This run uses the IHP SG13G2 PDK with a modified .lib file. The gates' delay, capacitance and power values were changed, so the results differ from those of the original IHP SG13G2. The other PDK files (.lef, .gds, wire RC) are unchanged.

===== config.mk =====
export PLATFORM = ihp-sg13g2
export DESIGN_NAME = regfile_bypass_sb
export DESIGN_NICKNAME = d
export VERILOG_FILES = /design/src/rtl/regfile_pkg.sv /design/src/rtl/regfile_scoreboard.sv /design/src/rtl/regfile_bypass_sb.sv
export SDC_FILE = /design/constraint.sdc
export NUM_CORES = 1
export LEC_CHECK = 0
export BUFFER_PORTS_ARGS = -buffer_cell sg13g2_buf_2
export CAP_MARGIN = 10
export CORE_UTILIZATION = 36
export CTS_CLUSTER_DIAMETER = 150
export DETAILED_ROUTE_END_ITERATION = 10
export LIB_FILES = /design/modified/sg13g2_stdcell_typ_1p20V_25C.lib
export PLACE_DENSITY = 0.53
export SLEW_MARGIN = 20
export SYNTH_ARGS = -nofsm -noshare
export SYNTH_HDL_FRONTEND = slang
export SYNTH_HIERARCHICAL = 1
export SYNTH_SLANG_ARGS = --single-unit
export TNS_END_PERCENT = 50

===== constraint.sdc =====
create_clock -name clk -period 1.25 [get_ports clk]
set_input_delay 0.3125 -clock clk [delete_from_list [all_inputs] [get_ports clk]]
set_output_delay 0.3125 -clock clk [all_outputs]
set_load 0.1 [all_outputs]

===== src/rtl/regfile_pkg.sv =====
// Shared constants, types and the write-port priority match used by the
// register file top level (write merge and same-cycle bypass).
package regfile_pkg;

    localparam int unsigned DEF_DATA_W = 16;
    localparam int unsigned DEF_ADDR_W = 3;

    // The match function works on fixed-size widened vectors so that any
    // instance with NWR <= MAX_WR and ADDR_W <= MAX_ADDR_W can share it.
    localparam int unsigned MAX_WR     = 8;
    localparam int unsigned MAX_ADDR_W = 8;
    localparam int unsigned PORT_IDX_W = $clog2(MAX_WR);

    typedef logic [MAX_ADDR_W-1:0]             addr_t;
    typedef logic [MAX_WR-1:0][MAX_ADDR_W-1:0] wr_addr_vec_t;

    typedef struct packed {
        logic                  hit;
        logic [PORT_IDX_W-1:0] port;
    } wr_match_t;

    // Highest-index enabled write port whose address equals addr.
    // Ascending scan: a later (higher) match overwrites an earlier one.
    function automatic wr_match_t wr_prio_match(
        input logic [MAX_WR-1:0] en,
        input wr_addr_vec_t      addrs,
        input addr_t             addr
    );
        wr_match_t m;
        m = '0;
        for (int unsigned i = 0; i < MAX_WR; i++) begin
            if (en[i] && (addrs[i] == addr)) begin
                m.hit  = 1'b1;
                m.port = PORT_IDX_W'(i);
            end
        end
        return m;
    endfunction

endpackage


===== src/rtl/regfile_scoreboard.sv =====
// Per-register busy scoreboard and write-collision detector.
//   clk, rst_n      : clock, async active-low reset
//   wr_en/wr_addr   : writeback ports (packed addresses), clear busy bits
//   rsv_en/rsv_addr : issue-time reservation, sets a busy bit
//   busy_vec        : registered busy state, one bit per register
//   wr_collide      : registered pulse, two or more enabled writes share an address
module regfile_scoreboard #(
    parameter int unsigned ADDR_W   = 3,
    parameter int unsigned NWR      = 2,
    parameter int unsigned ZERO_REG = 1
) (
    input  logic                    clk,
    input  logic                    rst_n,
    input  logic [NWR-1:0]          wr_en,
    input  logic [NWR*ADDR_W-1:0]   wr_addr,
    input  logic                    rsv_en,
    input  logic [ADDR_W-1:0]       rsv_addr,
    output logic [(2**ADDR_W)-1:0]  busy_vec,
    output logic                    wr_collide
);

    localparam int unsigned NREGS = 2**ADDR_W;

    logic [NREGS-1:0] busy_nxt;
    logic             collide;

    // Reservation wins over a same-cycle retire: the new producer owns the register.
    always_comb begin
        busy_nxt = busy_vec;
        for (int unsigned r = 0; r < NREGS; r++) begin
            if (rsv_en && (rsv_addr == ADDR_W'(r))) begin
                busy_nxt[r] = 1'b1;
            end else begin
                for (int unsigned i = 0; i < NWR; i++) begin
                    if (wr_en[i] && (wr_addr[i*ADDR_W +: ADDR_W] == ADDR_W'(r))) begin
                        busy_nxt[r] = 1'b0;
                    end
                end
            end
        end
        if (ZERO_REG != 0) begin
            busy_nxt[0] = 1'b0;
        end
    end

    // Pairwise address compare; writes to a hardwired zero register are dropped
    // anyway, so they never count as a collision.
    always_comb begin
        collide = 1'b0;
        for (int unsigned i = 0; i < NWR; i++) begin
            for (int unsigned j = i + 1; j < NWR; j++) begin
                if (wr_en[i] && wr_en[j] &&
                    (wr_addr[i*ADDR_W +: ADDR_W] == wr_addr[j*ADDR_W +: ADDR_W]) &&
                    !((ZERO_REG != 0) && (wr_addr[i*ADDR_W +: ADDR_W] == '0))) begin
                    collide = 1'b1;
                end
            end
        end
    end

    always_ff @(posedge clk or negedge rst_n) begin
        if (!rst_n) begin
            busy_vec   <= '0;
            wr_collide <= 1'b0;
        end else begin
            busy_vec   <= busy_nxt;
            wr_collide <= collide;
        end
    end

endmodule


===== src/rtl/regfile_bypass_sb.sv =====
// Multi-port register file with hardwired-zero register, same-cycle
// write-to-read bypass, async clear and busy scoreboard.
//   clk, rst_n            : clock, async active-low reset
//   rd_addr               : packed read addresses, port i at [i*ADDR_W +: ADDR_W]
//   rd_data, rd_busy      : combinational read data / busy per read port
//   wr_en/wr_addr/wr_data : packed write ports, higher index wins on collision
//   rsv_en, rsv_addr      : reserve a destination register at issue
//   busy_vec              : registered scoreboard state
//   wr_collide            : registered write-collision pulse
module regfile_bypass_sb
    import regfile_pkg::*;
#(
    parameter int unsigned DATA_W   = DEF_DATA_W,
    parameter int unsigned ADDR_W   = DEF_ADDR_W,
    parameter int unsigned NRD      = 2,
    parameter int unsigned NWR      = 2,
    parameter int unsigned ZERO_REG = 1,
    parameter int unsigned BYPASS   = 1
) (
    input  logic                    clk,
    input  logic                    rst_n,
    input  logic [NRD*ADDR_W-1:0]   rd_addr,
    output logic [NRD*DATA_W-1:0]   rd_data,
    output logic [NRD-1:0]          rd_busy,
    input  logic [NWR-1:0]          wr_en,
    input  logic [NWR*ADDR_W-1:0]   wr_addr,
    input  logic [NWR*DATA_W-1:0]   wr_data,
    input  logic                    rsv_en,
    input  logic [ADDR_W-1:0]       rsv_addr,
    output logic [(2**ADDR_W)-1:0]  busy_vec,
    output logic                    wr_collide
);

    localparam int unsigned NREGS = 2**ADDR_W;

    logic [DATA_W-1:0]     mem     [NREGS];
    logic [MAX_WR-1:0]     wen_x;
    wr_addr_vec_t          waddr_x;
    logic [DATA_W-1:0]     wdat    [MAX_WR];
    logic                  wr_hit  [NREGS];
    logic [PORT_IDX_W-1:0] wr_port [NREGS];
    wr_match_t             wm;
    wr_match_t             bm;
    logic [ADDR_W-1:0]     ra;

    // Widen write ports to the package match width; enables are masked during
    // reset so nothing is written or forwarded while rst_n is low.
    always_comb begin
        wen_x   = '0;
        waddr_x = '0;
        for (int unsigned i = 0; i < MAX_WR; i++) begin
            wdat[i] = '0;
        end
        for (int unsigned i = 0; i < NWR; i++) begin
            wen_x[i]   = wr_en[i] & rst_n;
            waddr_x[i] = MAX_ADDR_W'(wr_addr[i*ADDR_W +: ADDR_W]);
            wdat[i]    = wr_data[i*DATA_W +: DATA_W];
        end
    end

    // Per-register write merge: winning port for each register.
    always_comb begin
        wm = '0;
        for (int unsigned r = 0; r < NREGS; r++) begin
            wm         = wr_prio_match(wen_x, waddr_x, MAX_ADDR_W'(r));
            wr_hit[r]  = wm.hit;
            wr_port[r] = wm.port;
        end
    end

    // Storage update; register 0 is never written when hardwired to zero.
    always_ff @(posedge clk or negedge rst_n) begin
        if (!rst_n) begin
            for (int unsigned r = 0; r < NREGS; r++) begin
                mem[r] <= '0;
            end
        end else begin
            for (int unsigned r = 0; r < NREGS; r++) begin
                if (wr_hit[r] && !((ZERO_REG != 0) && (r == 0))) begin
                    mem[r] <= wdat[wr_port[r]];
                end
            end
        end
    end

    // Read muxing: zero register, then bypass, then stored value with busy.
    always_comb begin
        rd_data = '0;
        rd_busy = '0;
        ra      = '0;
        bm      = '0;
        for (int unsigned p = 0; p < NRD; p++) begin
            ra = rd_addr[p*ADDR_W +: ADDR_W];
            bm = '0;
            if (BYPASS != 0) begin
                bm = wr_prio_match(wen_x, waddr_x, MAX_ADDR_W'(ra));
            end
            if ((ZERO_REG != 0) && (ra == '0)) begin
                rd_data[p*DATA_W +: DATA_W] = '0;
                rd_busy[p]                  = 1'b0;
            end else if (bm.hit) begin
                rd_data[p*DATA_W +: DATA_W] = wdat[bm.port];
                rd_busy[p]                  = 1'b0;
            end else begin
                rd_data[p*DATA_W +: DATA_W] = mem[ra];
                rd_busy[p]                  = busy_vec[ra];
            end
        end
    end

    regfile_scoreboard #(
        .ADDR_W   (ADDR_W),
        .NWR      (NWR),
        .ZERO_REG (ZERO_REG)
    ) u_sb (
        .clk        (clk),
        .rst_n      (rst_n),
        .wr_en      (wr_en),
        .wr_addr    (wr_addr),
        .rsv_en     (rsv_en),
        .rsv_addr   (rsv_addr),
        .busy_vec   (busy_vec),
        .wr_collide (wr_collide)
    );

endmodule


===== ihp-sg13g2_excerpts/config.mk =====
# Some lines of ihp-sg13g2/config.mk
# A value set with ?= is a default, which the design's own settings replace.
export DONT_USE_CELLS += \
sg13g2_lgcp_1 \
sg13g2_sighold \
sg13g2_slgcp_1 \
sg13g2_dfrbp_2
export IO_PLACER_V ?= Metal2
export IO_PLACER_H ?= Metal3
export MIN_ROUTING_LAYER    ?= Metal2
export MAX_ROUTING_LAYER    ?= Metal5

===== ihp-sg13g2_excerpts/tech.lef =====
# Some lines of ihp-sg13g2/lef/sg13g2_tech.lef
LAYER Metal2
  TYPE ROUTING ;
  DIRECTION VERTICAL ;
  PITCH 0.48 ;
  WIDTH 0.20 ;
END Metal2
LAYER Metal3
  TYPE ROUTING ;
  DIRECTION HORIZONTAL ;
  PITCH 0.42 ;
  WIDTH 0.20 ;
END Metal3
LAYER Metal4
  TYPE ROUTING ;
  DIRECTION VERTICAL ;
  PITCH 0.48 ;
  WIDTH 0.20 ;
END Metal4
LAYER Metal5
  TYPE ROUTING ;
  DIRECTION HORIZONTAL ;
  PITCH 0.42 ;
  WIDTH 0.20 ;
END Metal5
# Some lines of ihp-sg13g2/lef/sg13g2_stdcell.lef
SITE CoreSite
  CLASS CORE ;
  SIZE 0.48 BY 3.78 ;
END CoreSite

===== ihp-sg13g2_excerpts/setRC.tcl =====
# Some lines of ihp-sg13g2/setRC.tcl
# Resistance in kohm and capacitance in pF, per um of wire. Final timing uses extracted values instead.
set_layer_rc -layer Metal2 -resistance 2.53519E-03 -capacitance 1.69121E-04
set_layer_rc -layer Metal3 -resistance 1.54329E-03 -capacitance 1.82832E-04
set_layer_rc -layer Metal4 -resistance 6.31424E-04 -capacitance 1.66454E-04
set_layer_rc -layer Metal5 -resistance 6.84051E-04 -capacitance 8.57431E-05
set_wire_rc -signal -resistance 2.07259E-03 -capacitance 1.73072E-04
set_wire_rc -clock -resistance 2.48603E-03 -capacitance 1.44812E-04

===== ihp-sg13g2_excerpts/modified/cells.lib =====
/* modified .lib: these are not the original PDK's values */
/* Excerpt of the modified library that the flow read. It holds, for a selection of cell families,
   the type with the most instances after synthesis (run 1). It also covers part of the worst setup
   path after synthesis (run 1). Delay tables are given for some arcs of that path, cut to the rows
   and columns near its slews and loads. Of an arc's conditions, only those that set its delay on
   the path are kept. Further tables are examples, with their first few index points only.
   Everything else is left out. */
/* /design/modified/sg13g2_stdcell_typ_1p20V_25C.lib (modified) */
library (sg13g2_stdcell_typ_1p20V_25C) {
  delay_model : table_lookup;
  capacitive_load_unit (1,pf);
  leakage_power_unit : "1pW";
  time_unit : "1ns";
  voltage_unit : "1V";
  input_threshold_pct_fall : 50;
  input_threshold_pct_rise : 50;
  nom_voltage : 1.2;
  output_threshold_pct_fall : 50;
  output_threshold_pct_rise : 50;
  slew_lower_threshold_pct_fall : 20;
  slew_lower_threshold_pct_rise : 20;
  slew_upper_threshold_pct_fall : 80;
  slew_upper_threshold_pct_rise : 80;
  power_lut_template (POWER_7x7ds1) {
    variable_1 : input_transition_time;
    variable_2 : total_output_net_capacitance;
  }
  lu_table_template (TIMING_DELAY_7x7ds1) {
    variable_1 : input_net_transition;
    variable_2 : total_output_net_capacitance;
  }
  power_lut_template (passive_POWER_7x1ds1) {
    variable_1 : input_transition_time;
  }
  cell (sg13g2_a21oi_2) {
    area : 14.5152;
    cell_leakage_power : 112.184;
    pin (Y) {
      direction : "output";
      function : "!((A1*A2)+B1)";
      max_capacitance : 0.6;
      timing () {
        related_pin : "A1";
        timing_sense : negative_unate;
        timing_type : combinational;
        cell_rise (TIMING_DELAY_7x7ds1) {
          index_1 ("0.0186, 0.0966");
          index_2 ("0.001, 0.0468");
          values ( \
            "0.027748, 0.116038", \
            "0.0437436, 0.13708" \
          );
        }
      }
      internal_power () {
        related_pin : "B1";
        rise_power (POWER_7x7ds1) {
          index_1 ("0.0186, 0.0966");
          index_2 ("0.001, 0.0468");
          values ( \
            "0.00340889, 0.00419312", \
            "0.00339835, 0.00385391" \
          );
        }
      }
    }
    pin (A1) {
      direction : "input";
      capacitance : 0.0045923;
    }
    pin (A2) {
      direction : "input";
      capacitance : 0.00480342;
    }
    pin (B1) {
      direction : "input";
      capacitance : 0.00445569;
    }
  }
  cell (sg13g2_and4_1) {
    area : 14.5152;
    cell_leakage_power : 107.855;
    pin (X) {
      direction : "output";
      function : "(A*B*C*D)";
      max_capacitance : 0.3;
      timing () {
        related_pin : "D";
        timing_sense : positive_unate;
        timing_type : combinational;
        cell_fall (TIMING_DELAY_7x7ds1) {
          index_1 ("0.0186, 0.0966");
          index_2 ("0.001, 0.0234");
          values ( \
            "0.0498385, 0.0892782", \
            "0.0761825, 0.115947" \
          );
        }
      }
    }
    pin (A) {
      direction : "input";
      capacitance : 0.00236977;
    }
    pin (B) {
      direction : "input";
      capacitance : 0.00249579;
    }
    pin (C) {
      direction : "input";
      capacitance : 0.00249119;
    }
    pin (D) {
      direction : "input";
      capacitance : 0.00249915;
    }
  }
  cell (sg13g2_buf_1) {
    area : 7.2576;
    cell_leakage_power : 48.5395;
    pin (X) {
      direction : "output";
      function : "A";
      max_capacitance : 0.3;
    }
    pin (A) {
      direction : "input";
      capacitance : 0.00208232;
    }
  }
  cell (sg13g2_buf_2) {
    area : 9.072;
    pin (X) {
      direction : "output";
      function : "A";
      max_capacitance : 0.6;
      timing () {
        related_pin : "A";
        timing_sense : positive_unate;
        timing_type : combinational;
        cell_fall (TIMING_DELAY_7x7ds1) {
          index_1 ("0.0186, 0.0966");
          index_2 ("0.001, 0.0468, 0.078");
          values ( \
            "0.0390705, 0.0784435, 0.100932", \
            "0.0622904, 0.102495, 0.125038" \
          );
        }
      }
    }
    pin (A) {
      direction : "input";
      capacitance : 0.00240972;
    }
  }
  cell (sg13g2_buf_4) {
    area : 14.5152;
    pin (X) {
      direction : "output";
      function : "A";
      max_capacitance : 1.2;
      timing () {
        related_pin : "A";
        timing_sense : positive_unate;
        timing_type : combinational;
        cell_fall (TIMING_DELAY_7x7ds1) {
          index_1 ("0.0186, 0.0966");
          index_2 ("0.001, 0.0936");
          values ( \
            "0.0399645, 0.0810534", \
            "0.0639009, 0.105635" \
          );
        }
      }
    }
    pin (A) {
      direction : "input";
      capacitance : 0.00340598;
    }
  }
  cell (sg13g2_buf_8) {
    area : 23.5872;
    pin (X) {
      direction : "output";
      function : "A";
      max_capacitance : 2.4;
      timing () {
        related_pin : "A";
        timing_sense : positive_unate;
        timing_type : combinational;
        cell_fall (TIMING_DELAY_7x7ds1) {
          index_1 ("0.0186, 0.0966");
          index_2 ("0.001, 0.1872, 0.312");
          values ( \
            "0.0403461, 0.0822938, 0.105153", \
            "0.0641267, 0.106849, 0.129747" \
          );
        }
      }
    }
    pin (A) {
      direction : "input";
      capacitance : 0.00788052;
    }
  }
  cell (sg13g2_dfrbpq_1) {
    area : 48.9888;
    cell_leakage_power : 301.204;
    pin (Q) {
      direction : "output";
      function : "IQ";
      max_capacitance : 0.3;
      timing () {
        related_pin : "CLK";
        timing_sense : non_unate;
        timing_type : rising_edge;
        cell_rise (TIMING_DELAY_7x7ds1) {
          index_1 ("0.0186, 0.0966, 0.174");
          index_2 ("0.001, 0.0234, 0.039");
          values ( \
            "0.0875347, 0.124071, 0.148328", \
            "0.108574, 0.145433, 0.169755", \
            "0.122949, 0.15974, 0.184056" \
          );
        }
      }
    }
    pin (CLK) {
      direction : "input";
      capacitance : 0.00282507;
      internal_power () {
        rise_power (passive_POWER_7x1ds1) {
          index_1 ("0.0186, 0.0966, 0.174");
          values ( \
            "0.0122619, 0.0118332, 0.0118625" \
          );
        }
      }
    }
    pin (D) {
      direction : "input";
      capacitance : 0.00144801;
    }
    pin (RESET_B) {
      direction : "input";
      capacitance : 0.00518839;
    }
    ff (IQ,IQN) {
      clear : "RESET_B'";
      clocked_on : "CLK";
      next_state : "D";
    }
  }
  cell (sg13g2_inv_1) {
    area : 5.4432;
    cell_leakage_power : 40.9521;
    pin (Y) {
      direction : "output";
      function : "!(A)";
      max_capacitance : 0.3;
      timing () {
        related_pin : "A";
        timing_sense : negative_unate;
        timing_type : combinational;
        cell_rise (TIMING_DELAY_7x7ds1) {
          index_1 ("0.0186, 0.0966, 0.174");
          index_2 ("0.001, 0.0234");
          values ( \
            "0.0135727, 0.056032", \
            "0.02629, 0.0840701", \
            "0.0326431, 0.10628" \
          );
        }
      }
    }
    pin (A) {
      direction : "input";
      capacitance : 0.00266673;
    }
  }
  cell (sg13g2_mux2_1) {
    area : 18.144;
    cell_leakage_power : 98.5356;
    pin (X) {
      direction : "output";
      function : "(!S*A0)+(S*A1)";
      max_capacitance : 0.3;
      timing () {
        related_pin : "A0";
        timing_sense : positive_unate;
        timing_type : combinational;
        cell_rise (TIMING_DELAY_7x7ds1) {
          index_1 ("0.0186, 0.0966, 0.174");
          index_2 ("0.001, 0.0234, 0.039");
          values ( \
            "0.0505456, 0.0957274, 0.124127", \
            "0.0732667, 0.118661, 0.147123", \
            "0.0887282, 0.134694, 0.163247" \
          );
        }
      }
      internal_power () {
        related_pin : "S";
        rise_power (POWER_7x7ds1) {
          index_1 ("0.0186, 0.0966, 0.174");
          index_2 ("0.001, 0.0234");
          values ( \
            "0.00825986, 0.00860621", \
            "0.00817674, 0.00850552", \
            "0.00814835, 0.0084127" \
          );
        }
      }
    }
    pin (A0) {
      direction : "input";
      capacitance : 0.00208541;
    }
    pin (A1) {
      direction : "input";
      capacitance : 0.00216346;
    }
    pin (S) {
      direction : "input";
      capacitance : 0.00378773;
    }
  }
  cell (sg13g2_nand2b_1) {
    area : 9.072;
    cell_leakage_power : 60.4505;
    pin (Y) {
      direction : "output";
      function : "!(!A_N*B)";
      max_capacitance : 0.3;
      timing () {
        related_pin : "A_N";
        timing_sense : positive_unate;
        timing_type : combinational;
        cell_rise (TIMING_DELAY_7x7ds1) {
          index_1 ("0.0186, 0.0966, 0.174");
          index_2 ("0.001, 0.0234, 0.039");
          values ( \
            "0.0317748, 0.0717134, 0.0982612", \
            "0.0521191, 0.0924058, 0.119068", \
            "0.0649498, 0.105605, 0.132225" \
          );
        }
      }
    }
    pin (A_N) {
      direction : "input";
      capacitance : 0.00179374;
    }
    pin (B) {
      direction : "input";
      capacitance : 0.0024203;
    }
  }
  cell (sg13g2_nor2b_1) {
    area : 9.072;
    cell_leakage_power : 109.417;
    pin (Y) {
      direction : "output";
      function : "!(A+!B_N)";
      max_capacitance : 0.3;
    }
    pin (A) {
      direction : "input";
      capacitance : 0.0032743;
    }
    pin (B_N) {
      direction : "input";
      capacitance : 0.00253784;
    }
  }
  cell (sg13g2_nor4_1) {
    area : 10.8864;
    pin (Y) {
      direction : "output";
      function : "!(A+B+C+D)";
      max_capacitance : 0.3;
      timing () {
        related_pin : "B";
        timing_sense : negative_unate;
        timing_type : combinational;
        cell_rise (TIMING_DELAY_7x7ds1) {
          index_1 ("0.0186, 0.0966");
          index_2 ("0.0648, 0.108");
          values ( \
            "0.440582, 0.699037", \
            "0.454531, 0.713291" \
          );
        }
      }
    }
    pin (A) {
      direction : "input";
      capacitance : 0.00334516;
    }
    pin (B) {
      direction : "input";
      capacitance : 0.00336336;
    }
    pin (C) {
      direction : "input";
      capacitance : 0.00332901;
    }
    pin (D) {
      direction : "input";
      capacitance : 0.0031725;
    }
  }
  cell (sg13g2_o21ai_1) {
    area : 9.072;
    cell_leakage_power : 106.378;
    pin (Y) {
      direction : "output";
      function : "!((A1+A2)*B1)";
      max_capacitance : 0.3;
      timing () {
        related_pin : "A1";
        timing_sense : negative_unate;
        timing_type : combinational;
        cell_rise (TIMING_DELAY_7x7ds1) {
          index_1 ("0.0186, 0.0966");
          index_2 ("0.001, 0.0234, 0.039");
          values ( \
            "0.0374312, 0.125231, 0.185351", \
            "0.053395, 0.143378, 0.203656" \
          );
        }
      }
    }
    pin (A1) {
      direction : "input";
      capacitance : 0.0030344;
    }
    pin (A2) {
      direction : "input";
      capacitance : 0.00300654;
    }
    pin (B1) {
      direction : "input";
      capacitance : 0.00288867;
    }
  }
  cell (sg13g2_or3_1) {
    area : 12.7008;
    cell_leakage_power : 80.4692;
    pin (X) {
      direction : "output";
      function : "(A+B+C)";
      max_capacitance : 0.3;
      timing () {
        related_pin : "A";
        timing_sense : positive_unate;
        timing_type : combinational;
        cell_rise (TIMING_DELAY_7x7ds1) {
          index_1 ("0.0186, 0.0966, 0.174");
          index_2 ("0.001, 0.0234");
          values ( \
            "0.0438984, 0.089894", \
            "0.0717006, 0.117964", \
            "0.0906025, 0.137609" \
          );
        }
      }
    }
    pin (A) {
      direction : "input";
      capacitance : 0.0022051;
    }
    pin (B) {
      direction : "input";
      capacitance : 0.00214849;
    }
    pin (C) {
      direction : "input";
      capacitance : 0.00204262;
    }
  }
  cell (sg13g2_tielo) {
    area : 7.2576;
    cell_leakage_power : 46.8569;
    pin (L_LO) {
      direction : "output";
      function : "0";
    }
  }
  cell (sg13g2_xnor2_1) {
    area : 14.5152;
    cell_leakage_power : 149.971;
    pin (Y) {
      direction : "output";
      function : "!(A^B)";
      max_capacitance : 0.3;
      timing () {
        related_pin : "B";
        timing_sense : positive_unate;
        timing_type : combinational;
        when : "A";
        cell_fall (TIMING_DELAY_7x7ds1) {
          index_1 ("0.0186, 0.0966");
          index_2 ("0.001, 0.0234");
          values ( \
            "0.0647459, 0.146871", \
            "0.0935622, 0.177859" \
          );
        }
      }
    }
    pin (A) {
      direction : "input";
      capacitance : 0.00601532;
    }
    pin (B) {
      direction : "input";
      capacitance : 0.00544449;
    }
  }
}

The following results are with the modified .lib, not the original.
Word-level counts from Yosys, hierarchy flattened
Index checks and enable logic that the tools add are counted.
Word-level totals
  flip-flop bits (word level): 120
  latch bits: 0
  bits in writable memories: 0
  bits in read-only memories: 0
  bits of input ports: 52
  memories kept: 0
Cells by class
  add/sub/neg operators: 0
  $mul: 0
  divide/modulo/power cells: 0
  order comparisons: 13
  equal/unequal tests: 26
  shifts and indexed selects: 0
  muxes and demuxes: 85
  bitwise gates (word level): 13
  reductions and logical operators: 53
Operator list (number)
  binary-select mux 16 bit (select 3 bit): 11
  2-to-1 mux 16 bit: 26
  2-to-1 mux 4 bit: 18
  greater-or-equal comparator 4 bit, second input constant: 11
  inverter 3 -> 4 bit: 11
  logical AND 1 bit: 42
  equality test 3 bit, second input constant: 12
  2-to-1 mux 1 bit: 28
  nonzero test 3 bit: 7
  equality test 3 x 2 -> 1 bit, second input constant: 6
  equality test 3 bit: 5
  equality test 3 x 1 -> 1 bit, second input constant: 3
  logical NOT 3 bit: 3
  < comparator 3 x 4 -> 1 bit, second input constant: 2
  binary-select mux 1 bit (select 3 bit): 2
  bitwise AND 1 bit: 2
  logical NOT 1 bit: 1

Longest topological paths before layout
Gate-level depths: netlist (run 1).
  word-level depth: 10
  mapped depth: 8
  mapped depth without buffers: 4

Hierarchy
The synthesis (run 1) kept the hierarchy.
By module, submodules not included
  regfile_bypass_sb: instances 1, cells each 751, area an instance 15651.0 µm², seq. area each 5486.7 µm²
  regfile_scoreboard: instances 1, cells each 61, area an instance 863.7 µm², seq. area each 391.9 µm²

Least setup slack after synthesis (run 1)
Ideal clock, no wire load.
  kind: input to output
  start: in wr_addr[5]
  end: out rd_busy[0]
  arrival time: 1.279 ns
  required time: 0.938 ns
  setup slack: -0.341 ns
  cell stages on the path: 6
  buffers on the path: 3
  path through: buf_8 xnor2_1 and4_1 buf_2 buf_4 nor4_1
Between the ends
  cells in the longest elaborated chain, start to end: 5
RTL lines
  start: declaration: line regfile_bypass_sb.sv:26  | input logic [NWR*ADDR_W-1:0] wr_addr,
  equality test 3 bit: line regfile_pkg.sv:32  | if (en[i] && (addrs[i] == addr)) begin
  logical AND 1 bit: line regfile_pkg.sv:32
  2-to-1 mux 4 bit: line regfile_pkg.sv:32
  2-to-1 mux 1 bit: line regfile_bypass_sb.sv:101  | end else if (bm.hit) begin
  2-to-1 mux 1 bit: line regfile_bypass_sb.sv:98  | if ((ZERO_REG != 0) && (ra == '0)) begin
  end: declaration: line regfile_bypass_sb.sv:24  | output logic [NRD-1:0] rd_busy,
Every way passes these cells.

Worst setup path in the final report (run 1)
  start: in wr_addr[4]
  end: out rd_data[8]
Between the ends
  cells in the longest elaborated chain, start to end: 9
RTL lines
  equality test 3 bit *: line regfile_pkg.sv:32
  logical AND 1 bit *: line regfile_pkg.sv:32
  2-to-1 mux 4 bit *: line regfile_pkg.sv:32
  inverter 3 -> 4 bit (not written as such): line regfile_bypass_sb.sv:102  | rd_data[p*DATA_W +: DATA_W] = wdat[bm.port];
  binary-select mux 16 bit (select 3 bit): line regfile_bypass_sb.sv:102
  2-to-1 mux 16 bit (not written as such) (2 in a row): line regfile_bypass_sb.sv:102
  2-to-1 mux 16 bit *: line regfile_bypass_sb.sv:101
  2-to-1 mux 16 bit *: line regfile_bypass_sb.sv:98
  end: declaration: line regfile_bypass_sb.sv:23  | output logic [NRD*DATA_W-1:0] rd_data,
Every way passes the cells marked *; elsewhere a longest branch is shown, timed or not. The select of a mux whose other input is x is not followed.

The excerpt's cells in the synthesized netlist (run 1)
Cells by type
  mux2_1: number 258, total area 4681.2 µm²
  dfrbpq_1: number 120, total area 5878.7 µm²
  buf_1: number 50, total area 362.9 µm²
  a21oi_2: number 48, total area 696.7 µm²
  o21ai_1: number 44, total area 399.2 µm²
  nor2b_1: number 39, total area 353.8 µm²
  or3_1: number 35, total area 444.5 µm²
  buf_2: number 22, total area 199.6 µm²
  buf_8: number 18, total area 424.6 µm²
  buf_4: number 10, total area 145.2 µm²
  nand2b_1: number 10, total area 90.7 µm²
  xnor2_1: number 7, total area 101.6 µm²
  inv_1: number 3, total area 16.3 µm²
  and4_1: number 2, total area 29.0 µm²
  nor4_1: number 2, total area 21.8 µm²
  tielo: number 1, total area 7.3 µm²
  other types (17): number 143, total area 2661.7 µm²
  all cells: number 812, total area 16514.7 µm²

Worst setup path after synthesis (run 1), arc by arc
Ideal clock, no wire load.
Launch
  kind: input to output
  arrival at the input port: 0.3125 ns
Arc by arc
  buf_8: arc A to X, edge in and out fall to fall, input transition 0.0000 ns, output load 0.0354 pF, cell delay 0.0424 ns
  xnor2_1: arc B to Y, edge in and out fall to fall, input transition 0.0180 ns, output load 0.0048 pF, cell delay 0.0783 ns
  and4_1: arc D to X, edge in and out fall to fall, input transition 0.0446 ns, output load 0.0024 pF, cell delay 0.0610 ns
  buf_2: arc A to X, edge in and out fall to fall, input transition 0.0151 ns, output load 0.0337 pF, cell delay 0.0661 ns
  buf_4: arc A to X, edge in and out fall to fall, input transition 0.0403 ns, output load 0.0425 pF, cell delay 0.0651 ns
  nor4_1: arc B to Y, edge in and out fall to rise, input transition 0.0301 ns, output load 0.1000 pF, cell delay 0.6533 ns
End of the path
  arrival time: 1.2786 ns
  required time: 0.9375 ns
  setup slack: -0.3412 ns

The following results are with the modified .lib, not the original.
==> results.md, run 1 <==
- The flow ran to the end, but the final reports show violations.
- The final reports fail on fanout limit.
- The family with the most delay on the worst path is buffers and inverters.
- The number of setup violations in the final report is 0.
- The number of port buffers is 93.
- After layout, the design draws a total of 0.01739 W.
- The first global-routing pass estimated roughly 64000 um of wire.
- The max-fanout violation count came to 1.
- The number of storage elements in the synthesis netlist is 120.
- The library cell contributing the largest single delay on the critical path is xnor2_1.
- Of the total power, the share spent switching nets is 0.2295.
- The root buffer cell is buf_8.
- For this design the static power due to leakage is 1296 nW.
- The number of nets in the layout is 1089.
- The total negative slack is 0 ns.
- The antenna cell count is 0.
- The detail route stage leaves a number of antenna-violating nets equal to 0.
- After legalization and detailed placement, the total HPWL measured 32990 um.
- The achievable frequency is 817.1 MHz.
- For this floorplan the total number of well-tap instances is 0.
- The share of layout cells above drive strength 1 is 0.2867.
- The class of the tightest hold or removal check is flip-flop to flip-flop.
- Clock tree synthesis inserted a total of 49 buffers.
- The peak per-stage delay on the critical path is 0.09 ns.
- The fraction of power consumed by the clock network is 0.328.
- The worst hold slack after final layout is 0.1759 ns.
- The total routing usage reported by global routing is 0.09389.
- Clock-pin slew was measured on the worst setup and hold paths at around 0.010 ns.
- The critical path is of the input port to output port type.
- The final standard cell area without fillers is 20320 um^2.
- The synthesized area per cell is 20.34 um^2.
- Leaving out fill and tap cells, the most frequent cells in the layout are mux2_1, dfrbpq_1, buf_8.
- The number of global-route vias before repair is 7979.
- The floorplan die area is between 60000 and 70000 um^2.
- For this run, the register share of the synthesized area comes to 0.3560.
- Across the VDD grid, the largest voltage drop is ~8700 uV.
- Row generation in the floorplan step produced 56 rows.
- The number of antenna violations at the first check in global routing came to 0.
- The most frequent standard cell in the layout excluding fill and tap cells is mux2_1.
- The number of clock sinks is 120.
- The clock tree from TritonCTS is built.
- The die span in y is 249.2 um.
- The layout filler cell count is 2663.
- STA classifies the critical path startpoint as an input port.
- The largest net degree at the start of global routing is 17.
- STA classifies the critical path endpoint as an output port.
- For this run, the number of Yosys warnings is 4.
- Summed over all nets, the switching power comes to 0.003989 W.
- The required time at the endpoint of the critical path is 0.94 ns.
- At the pin with the least slew margin, the transition time is 0.2167 ns.
- The number of buffers and inverters on the critical path is 6.
- The count of final max-slew check failures is 0.
- In this run, distinct cell masters in the synthesized netlist total 33.
- The floorplan step defined a core boundary enclosing between 40000 and 50000 um^2.
- Synthesis produced a netlist with a net count of roughly 860.
- The violation count after the first detailed-routing iteration is ~460.
- The largest fanout on the critical path is 8.
- The H-tree generated during clock tree synthesis spans 5 levels.
- The share of total power in combinational logic is 0.237.
- Using the TritonRoute via totals, the vias-per-cell ratio works out to 7.052.
- The clock period minus worst slack is 1.224 ns.
- In this run the power density over the cells is 855.4 nW/um^2.
- The internal power summed over all cells is 0.01339 W.
- The iteration count of the initial detailed-routing pass is 4.
- The synthesized instance count is a little over 800.
- The aggregate global routing overflow is 0.
- The final estimated routing congestion in global placement is 0.4903.
- Data arrives at the worst endpoint at a little over 0.9 ns.
- The area growth from synthesis to layout is 23.06%.
- The number of top-level pins is 95.
- The power share of the sequential group is 0.436.
- The final critical-path share of the clock period is 0.9791.
- In this run the tightest slew margin relative to its limit is 0.9136.
- Traced cell by cell, the critical path runs through buf_2, xnor2_1, buf_1, nand4_1, buf_2, buf_8, buf_1, o21ai_1, a21oi_2, buf_8.
- The cell area reported after detailed placement is 18600 um^2.
- Dividing the detail-routed wire length by the instance count gives 42.33 um.
- After detailed routing, the total wire length is 44150 um.
- The post-synthesis instance area is 16510 um^2.
- The count of final hold-check violations is 0.
- The width of the die is 249.2 um.
- The post-cts hold buffer count is 0.
- The max-capacitance violation count is 0.
- For this configuration, the core starts out at a cell density of 0.3652.
- Across the routed clock network, the largest skew measured is 0 ns.
- The clock latency at the later pin of the worst-skew pair is roughly 0.21 ns.
- After detailed routing, the number of remaining DRC violations is 0.
- The buffer depth of the longest clock path is 3.
- Across all layers, the routed design uses 7355 vias.
synth_stat cells (all sizes together):
cell type	n	area, um^2
nor3	9	117.9
dfrbpq	120	5879
or2	1	10.89
tielo	1	7.258
xor2	7	101.6
mux2	258	4681
nand3	7	63.50
nor2	11	105.2
nor4	5	87.09
nand2b	10	90.72
nand3b	1	12.70
nand2	10	76.20
inv	3	16.33
o21ai	44	399.2
mux4	34	1295
and2	1	9.072
and4	2	29.03
or3	35	444.5
nor2b	39	353.8
buf	102	1223
xnor2	7	101.6
a21oi	65	851.0
a221oi	34	493.5
nand4	6	65.32
tightest hold or removal path: stages (launching register included):
cell and delay [ns]:
dfrbpq_1 0.11, nand3_1 0.03, nand2_1 0.02
cells by family (layout without fill, tap and decap cells):
| family | Yosys count | after routing | synth area share |
|---|---|---|---|
| compound gates | 143 | 143 | 0.1056 |
| other cells | 1 | 1 | 0.0004395 |
| buf+inv | 105 | 336 | 0.07504 |
| xor+xnor | 14 | 14 | 0.01230 |
| simple gates | 137 | 137 | 0.08877 |
| flops | 120 | 120 | 0.3560 |
| mux | 292 | 292 | 0.3619 |
final timing paths:
kind                             startpoint          endpoint  slack [ns]  depth (start not counted)
setup reg to reg                    mem[59]           mem[59]        0.94                          2
max in group asynchronous             rst_n          mem[105]        0.42                          5
min in group asynchronous             rst_n           mem[76]        0.33                          2
hold / removal             u_sb/busy_vec[7]  u_sb/busy_vec[7]        0.18                          2
hold reg to reg            u_sb/busy_vec[7]  u_sb/busy_vec[7]        0.18                          2
setup / recovery                 wr_addr[4]        rd_data[8]        0.03                         10
flip-flops by register name, indices dropped and copies added (netlist names):
name,cells
mem,112
u_sb/busy_vec,7
u_sb/wr_collide,1
power by group through the flow:
stage,sequential [W],combinational [W],clock (W)
3_3_place_gp,0.00759,0.00406,0
4_1_cts,0.00758,0.00410,0.00570
3_5_place_dp,0.00760,0.00407,0
2_1_floorplan,0.00756,0.00278,0
6_report,0.00758,0.00411,0.00569
5_1_grt,0.00767,0.00435,0.00592
metal layers:
| layer | part of all wire | wire length (um) | up-vias | global-route usage |
|---|---|---|---|---|
| Metal5 | 0.0012 | 52 | - | 0 |
| Metal4 | 0.029 | 1275 | 4 | 0.0008417 |
| Metal3 | 0.46 | 20430 | 132 | 0.1582 |
| Metal2 | 0.51 | 22390 | 3594 | 0.2225 |
| Metal1 | - | - | 3625 | - |
repair_timing:
action	4_1_cts	5_1_grt
setup endpoints to repair	6	29
setup buffers	0	2
resized for setup	1	27
pin swaps	0	16
cell type report:
class / instances / area [um^2] / area share
Timing Repair Buffer: 276 / 3449 / 0.1697
Tie cell: 1 / 7.258 / 0.0003571
Clock buffer: 49 / 1504 / 0.07401
Sequential cell: 120 / 5879 / 0.2893
Inverter: 3 / 16.33 / 0.0008035
Clock inverter: 8 / 43.55 / 0.002143
Multi-Input combinational cell: 586 / 9424 / 0.4637
through the flow:
step | std cells | setup slack (ns) | util
floorplan | 812 | -0.01560 | -
global placement | 984 | -0.02122 | 0.4113
detailed placement | 984 | -0.006413 | 0.4113
CTS | 1041 | 0.0003716 | 0.4456
global route | 1043 | -0.02749 | 0.4495
finish | 1043 | 0.02617 | 0.4495
Power figures use the tool's default switching activity.
==> inputs of run 2 (changes only) <==
--- a/config.mk
+++ b/config.mk
@@ -5,13 +5,14 @@
 export SDC_FILE = /design/constraint.sdc
 export NUM_CORES = 1
 export LEC_CHECK = 0
-export BUFFER_PORTS_ARGS = -buffer_cell sg13g2_buf_2
 export CAP_MARGIN = 10
 export CORE_UTILIZATION = 36
 export CTS_CLUSTER_DIAMETER = 150
 export DETAILED_ROUTE_END_ITERATION = 10
+export DONT_BUFFER_PORTS = 1
+export GPL_TIMING_DRIVEN = 0
 export LIB_FILES = /design/modified/sg13g2_stdcell_typ_1p20V_25C.lib
-export PLACE_DENSITY = 0.53
+export PLACE_DENSITY = 0.51
 export SLEW_MARGIN = 20
 export SYNTH_ARGS = -nofsm -noshare
 export SYNTH_HDL_FRONTEND = slang
The following results are with the modified .lib, not the original.
==> run 2 against run 1 <==
The run ends with fanout limit, setup timing unresolved. Worst hold slack worse by 0.027 ns. Clock skew unchanged. Sequential share of layout area is 0.50 points higher. Global-route usage is 1.8 points higher. Die area did not move. Critical endpoint is now rd_data[5]. Highest routed layer unchanged.
==> results.md, run 2 (synthesis results as in run 1) <==
- The aggregate routed wire length is 52790 um.
- At the worst endpoint, the arrival time is approximately 1.2 ns.
- 0 antenna diodes ended up in the layout.
- The first global-routing pass estimated 73860 um of wire.
- The signal on the critical path passes through buf_8, buf_1, or3_1, buf_1, buf_1, buf_2, o21ai_1, a21oi_2.
- In this run the power density over the cells is 851.7 nW/um^2.
- Summing all placed instances gives a cell area of 17390 um^2.
- At the end of the flow the core is filled with cells to 0.4419.
- Setup slack on the critical path of the routed design comes to -0.2709 ns.
- The via total after detailed routing is 7667.
- The max-fanout violation count was 1.
- The register with the most flip-flops in the layout has approximately 110 of them.
- The total routing usage reported by global routing is 0.1117.
- After floorplanning, the core was divided into between 50 and 60 placement rows.
- The H-tree depth is 5.
- The number of hold buffers added after CTS was 0.
- The worst-case vdd ir drop is 7991 uV.
- The detailed placement HPWL is 38780 um.
- The checks that failed: fanout limit, setup timing.
- The TritonCTS buffer count is 49.
- The layout-stage area growth over the synthesis result is 20.98%.
- The routed wire length per instance is 53.81 um.
- Among the stages of the critical path, the cell type that occurs most often is buf_1.
- In this run, the number of DRC markers left after iteration 0 of detailed routing was 501.
- Before antenna repair, the detailed router went through 4 iterations.
- Counting cells, the worst reg-to-reg path comes to 2.
- The clock latency at the later pin of the worst-skew pair is 0.21 ns.
- Of the total power, combinational logic draws 0.206.
- For the pin with the worst max-slew slack, the measured transition is 0.4714 ns.
- The power share of the sequential group is 0.455.
- The required time at the endpoint of the critical path is around 0.94 ns.
- By startpoint and endpoint, the worst setup path is classified as input port to output port.
- The flow ran to the end, but the final reports show violations.
- The final standard cell area without fillers is 19980 um^2.
- The library cell contributing the largest single delay on the critical path is a21oi_2.
- The peak per-stage delay on the critical path is between 0.2 and 0.3 ns.
- The final clock skew is 0 ns.
- The worst register-to-register path has a setup slack of 0.80 ns.
- The count of final hold-check violations is 0.
- The region available for standard cell placement spans 45210 um^2.
- STA classifies the critical path startpoint as an input port.
- The die is 249.2 um wide.
- Tracing the worst setup path back leads to its startpoint at rd_addr[2].
- After detailed routing, the number of vias per cell comes to between 7 and 8.
- Setup repair after global routing could not meet its margin everywhere.
- The fraction of power consumed by the clock network is 0.339.
- The number of top-level pins is 95.
- After filler insertion, the fill cell instance count of the layout stands at 2606.
- Across the run, the number of max-cap violations was 0.
- The largest net degree at the start of global routing is 122.
- More flip-flops sit in one register than any other, and that register is mem.
- For this floorplan the total number of well-tap instances is 0.
- The post-detailed-route DRC marker count is 0.
- The category of the worst setup path capture point is an output port.
- The destination of the worst register-to-register timing path is u_sb/busy_vec[4].
- The worst relative slew slack is 0.8120.
- The clock drives 120 sinks.
- The net switching fraction of the power is 0.2402.
- Along the worst path, the maximum fanout reaches 8.
- Based on the critical path, the design can be clocked at up to ~660 MHz.
- At the end of routability-driven placement, the weighted congestion stood at 0.4812.
- The total negative slack is -7.744 ns.
- After the last flow step, the layout net total stands at 1027.
- The worst hold path stage count is 2.
- The clock period minus worst slack is 1.521 ns.
- The total overflow left after global routing is 0.
- The library cell used most frequently in the layout, excluding fill and tap cells, is mux2_1.
- In this run the tool buffered the top-level ports with 0 buffer cells.
- The cell sitting at the root of the clock tree is a buf_8.
- Counting along the longest clock path gives a buffer depth of 3.
- In the finished design, the share of the clock period the worst path needs comes to 1.217.
- The initial core utilization is 0.3652.
- The leakage power summed over all cells is 1327 nW.
- The origin of the worst min-delay path is wr_en[0].
- The startpoint of the lowest-slack register-to-register path is u_sb/busy_vec[4].
- The tightest hold path in the finished design has a slack of 0.1490 ns.
- TritonCTS built the clock tree.
- Of the cells placed in the final design, the portion with a size suffix greater than 1 is 0.2467.
- The library cells used most frequently in the layout, excluding fill and tap cells, are mux2_1, dfrbpq_1, buf_1.
- The post-detailed-route count of antenna-violating nets is 0.
- The internal power summed over all cells is 0.01293 W.
- The reported net switching power is 0.004088 W.
- The class of the tightest hold or removal check is input port to flip-flop.
- The number of antenna violations at the first check in global routing was 0.
- The worst hold path terminates at u_sb/wr_collide.
- Measured along the y axis, the die boundary spans around 250 um.
- The largest registers in the layout are mem: 112 flops, u_sb/busy_vec: 7 flops, u_sb/wr_collide: 1 flops.
- The count of final max-slew check failures was 0.
- Setup violations remaining at the end of the flow were counted as 34.
- The number of global-route vias before repair was 8038.
- After clock tree synthesis, the clock-pin slew on the worst setup and hold paths is ~0.020 ns.
- The die covers about 62000 um^2.
-- run 2: power by group through the flow --
stage                     clock network, W  logic (W)  registers (W)
after floorplan                          0    0.00278        0.00756
after global placement                   0    0.00324        0.00768
after detailed placement                 0    0.00338        0.00775
after CTS                          0.00573    0.00347        0.00773
after global routing               0.00596    0.00371        0.00783
final                              0.00577    0.00351        0.00774
-- run 2: area by class of cell --
cell class	count	area, um^2	area share
tie cells	1	7.258	0.0003632
repair buffers	116	1522	0.07619
inverters	3	16.33	0.0008173
flip-flops and latches	120	5879	0.2942
clock inverters	8	43.55	0.002179
plain buffers	98	1510	0.07555
multi-input cells	586	9498	0.4754
clock buffers	49	1504	0.07528
-- run 2: worst max-delay path by stage --
stage,end,slack [ns],depth (start not counted)
floorplan,rd_busy[0],-0.02,6
global placement,rd_data[5],-0.42,7
detailed placement,rd_data[5],-0.60,8
CTS,rd_data[12],-0.31,10
global route,rd_data[12],-0.43,9
finish,rd_data[5],-0.27,8
-- run 2: metal layers --
metal / up-vias / global-route usage / routed length [um] / share of wire
Metal5: - / 0 / 47 / 0.00089
Metal3: 294 / 0.1879 / 24950 / 0.47
Metal4: 7 / 0.005541 / 2063 / 0.039
Metal2: 3868 / 0.2606 / 25730 / 0.49
Metal1: 3498 / - / - / -
-- run 2: metrics by stage --
stage | cells | setup slack (ns) | total power [W]
final | 981 | -0.2709 | 0.01702
after global routing | 981 | -0.4261 | 0.01750
after detailed placement | 896 | -0.6030 | 0.01112
after CTS | 965 | -0.3083 | 0.01694
after global placement | 812 | -0.4157 | 0.01092
after floorplan | 812 | -0.01560 | 0.01034
-- run 2: critical path: cells and delay by family --
family | cells | cell delay (ns)
AOI/OAI and AO/OA | 2 | 0.29
buffers and inverters | 5 | 0.52
and+or+nand+nor | 1 | 0.08
-- run 2: timing repair --
action                                 in CTS  in global routing
setup buffers                              13                 23
gates resized for setup                    79                 49
setup endpoints to repair                  34                 90
pin swaps                                  41                 32
endpoints found under the hold margin       0                  0
==> inputs of run 3 (changes only) <==
==> constraint.sdc (replaced) <==
create_clock -name clk -period 1.4 [get_ports clk]
set_input_delay 0.35 -clock clk [delete_from_list [all_inputs] [get_ports clk]]
set_output_delay 0.35 -clock clk [all_outputs]
set_load 0.1 [all_outputs]
The following results are with the modified .lib, not the original.
==> run 3 against run 2 <==
The run still ends with fanout limit, setup timing unresolved. Clock power is 11% lower. First-iteration DRC count rose by 2.6%. Worst hold slack better by 0.037 ns. Flip-flop and latch count unchanged. Sequential share of layout area increased by 0.28 points. Cell area decreased by 0.95%. Cell count decreased by 0.82%. Wire length fell by 0.74%. Die area stayed put. Critical path type unchanged. Critical endpoint is now rd_data[14].
==> results.md, run 3 (synthesis results as in run 1) <==
- For the pin with the worst max-slew slack, the measured transition is 0.4865 ns.
- The net switching fraction of the power is 0.2377.
- The category of the worst setup path capture point is an output port.
- Of the available clock period, the critical path in the final layout requires 1.131.
- The reg-to-reg setup timing slack is roughly 0.95 ns.
- The fraction of power consumed by the clock network is 0.341.
- In the final timing run, aggregate negative setup slack is -4.173 ns.
- The first-pass GRT wire length is between 70000 and 80000 um.
- The number of setup violations in the final report is 34.
- The aggregate routed wire length is 52400 um.
- The clock reaches the later pin of the worst-skew pair after 0.21 ns.
- The worst-case vdd ir drop is 11120 uV.
- In this run the vertical extent of the chip is between 200 and 250 um.
- In this run the deepest clock path goes through 3 buffers.
- The library cell contributing the largest single delay on the critical path is a21oi_2.
- The clock period minus worst slack is 1.584 ns.
- The share of total power dissipated in combinational logic is 0.203.
- The leakage power summed over all cells is between 1000 and 1500 nW.
- The largest net degree at the start of global routing is 122.
- Across all setup checks in the final design, the least slack found is -0.1836 ns.
- The first detailed-routing pass took 5 iterations.
- The required time at the endpoint of the critical path is 1.05 ns.
- The number of port buffers is 0.
- The largest registers in the layout are mem: 112 flops, u_sb/busy_vec: 7 flops, u_sb/wr_collide: 1 flops.
- The layout filler cell count is 2611.
- The most critical setup path has its startpoint at rd_addr[2].
- The area of the core is ~45000 um^2.
- For this design the total switching power over the nets is 0.003597 W.
- The register bank with the most flops is mem.
- At the worst endpoint, the arrival time is 1.23 ns.
- The flow inserted 0 tap cells.
- In this run the worst hold path is classified as input port to flip-flop.
- Of the total power, registers draw 0.456.
- For this configuration, the core starts out at a cell density of 0.3652.
- Clock-pin slew was measured on the worst setup and hold paths at approximately 0.020 ns.
- The worst hold slack after final layout is 0.1857 ns.
- The H-tree depth is 5.
- In the final layout, the share of cells above drive strength 1 is 0.2261.
- In the layout the commonest cells are mux2_1, dfrbpq_1, buf_1.
- Derived from the worst setup path, the maximum achievable clock frequency is 631.5 MHz.
- Cell internal power was estimated by the tool at about 0.012 W.
- The post-cts hold buffer count is 0.
- The number of nets in the layout is a little over 1000.
- The floorplan die area is 62090 um^2.
- Dividing the detail-routed wire length by the instance count gives 53.86 um.
- Traced cell by cell, the critical path runs through buf_8, buf_2, or3_1, buf_1, buf_1, buf_2, o21ai_1, a21oi_2.
- Summed over all nets, the half-perimeter wirelength after detailed placement is 37630 um.
- Setup repair after global routing could not meet its margin everywhere.
- In the global route stage, overall resource usage came out at 0.1111.
- The peak per-stage delay on the critical path is between 0.2 and 0.3 ns.
- The checks that failed: fanout limit, setup timing.
- By startpoint and endpoint, the worst setup path is classified as input port to output port.
- The cell area power density is 764.7 nW/um^2.
- The final estimated routing congestion in global placement is 0.4925.
- The register with the most flip-flops in the layout has around 110 of them.
- The number of antenna violations at the first check in global routing is 0.
- The via total after detailed routing is 7542.
- The post-detailed-route count of antenna-violating nets is 0.
- The worst hold path stage count is 2.
- After detailed routing, the number of remaining DRC violations is 0.
- CTS placed an instance of buf_8 at the clock tree root.
- Counting the buffers created by CTS gives 49.
- The count of final hold-check violations is 0.
- In this run the horizontal extent of the chip is 249.2 um.
- Clock tree synthesis found a total of between 100 and 150 sinks.
- The most frequent standard cell in the layout excluding fill and tap cells is mux2_1.
- The length in cells of the worst reg-to-reg path is 2.
- The number of global-route vias before repair is approximately 7700.
- The max-fanout violation count is 1.
- The layout-stage area growth over the synthesis result is 19.83%.
- The worst relative slew slack is 0.8060.
- The design draws approximately 0.015 W.
- The antenna cell count is 0.
- The max-capacitance violation count is 0.
- Global routing finished with a remaining overflow of 0.
- The destination of the worst register-to-register timing path is u_sb/busy_vec[6].
- The count of final max-slew check failures was 0.
- The largest fanout on the critical path is 8.
- Pin placement for this block handled 95 I/O pins.
- The startpoint identified for the worst register-to-register timing path is u_sb/busy_vec[6].
- STA classifies the critical path startpoint as an input port.
- The number of core rows is between 50 and 60.
- The origin of the worst min-delay path is wr_en[0].
- The worst hold path terminates at u_sb/wr_collide.
- In the routed layout, each cell is associated on average with a via count of 7.751.
- The run finished, with violations left.
- The detailed router finished its first iteration with 514 violations.
- Clock skew on the completed layout was measured at 0 ns.
- TritonCTS built the clock tree.
-- run 3: changes by cell type in the layout (fill, tap and decap cells not counted), sizes merged --
| cell | delta |
|---|---|
| buf | -8 |
-- run 3: worst max-delay path by stage --
stage                              to
final                     rd_data[14]
after global routing      rd_data[31]
after CTS                 rd_data[30]
after detailed placement   rd_busy[1]
after global placement     rd_busy[1]
after floorplan            rd_busy[1]
-- run 3: timing repair --
action / in CTS / in global routing
pin swaps: 39 / 18
setup buffers: 16 / 5
endpoints found under the setup margin: 34 / 35
gates resized for setup: 117 / 8
cloned: 0 / 0
-- run 3: area by class of cell --
cell class	count	area, um^2	area share
buffer	101	1491	0.07536
clock buffer	49	1504	0.07601
clock inverter	8	43.55	0.002200
inverter	3	16.33	0.0008252
multi-input combinational	586	9460	0.4780
sequential	120	5879	0.2971
tie	1	7.258	0.0003667
timing repair buffer	105	1388	0.07014
-- run 3: power groups by stage --
stage	sequential [W]	combinational, W	clock (W)
2_1_floorplan	0.00675	0.00245	0
3_3_place_gp	0.00691	0.00283	0
3_5_place_dp	0.00690	0.00294	0
4_1_cts	0.00689	0.00306	0.00513
5_1_grt	0.00698	0.00325	0.00532
6_report	0.00690	0.00308	0.00516
-- run 3: worst max-delay path: cells and delay by family --
kind	cells	cell delay, ns
buffers and inverters	5	0.51
AO/OA/AOI/OAI	2	0.29
AND/OR/NAND/NOR	1	0.06
-- run 3: stage by stage --
step	worst slack [ns]	utilization	cells	instance area (um^2)
global placement	-0.5745	0.3655	812	16530
detailed placement	-0.9110	0.3790	896	17140
CTS	-0.1729	0.4359	969	19710
global route	-0.2619	0.4377	973	19790
floorplan	-0.2521	-	812	16530
finish	-0.1836	0.4377	973	19790
-- run 3: routing by layer --
| metal | global-route usage | vias up | wire length (um) |
|---|---|---|---|
| Metal3 | 0.1850 | 306 | 24590 |
| Metal2 | 0.2649 | 3736 | 25340 |
| Metal4 | 0.002104 | 14 | 2378 |
| Metal5 | 0 | - | 88 |
| Metal1 | - | 3486 | - |
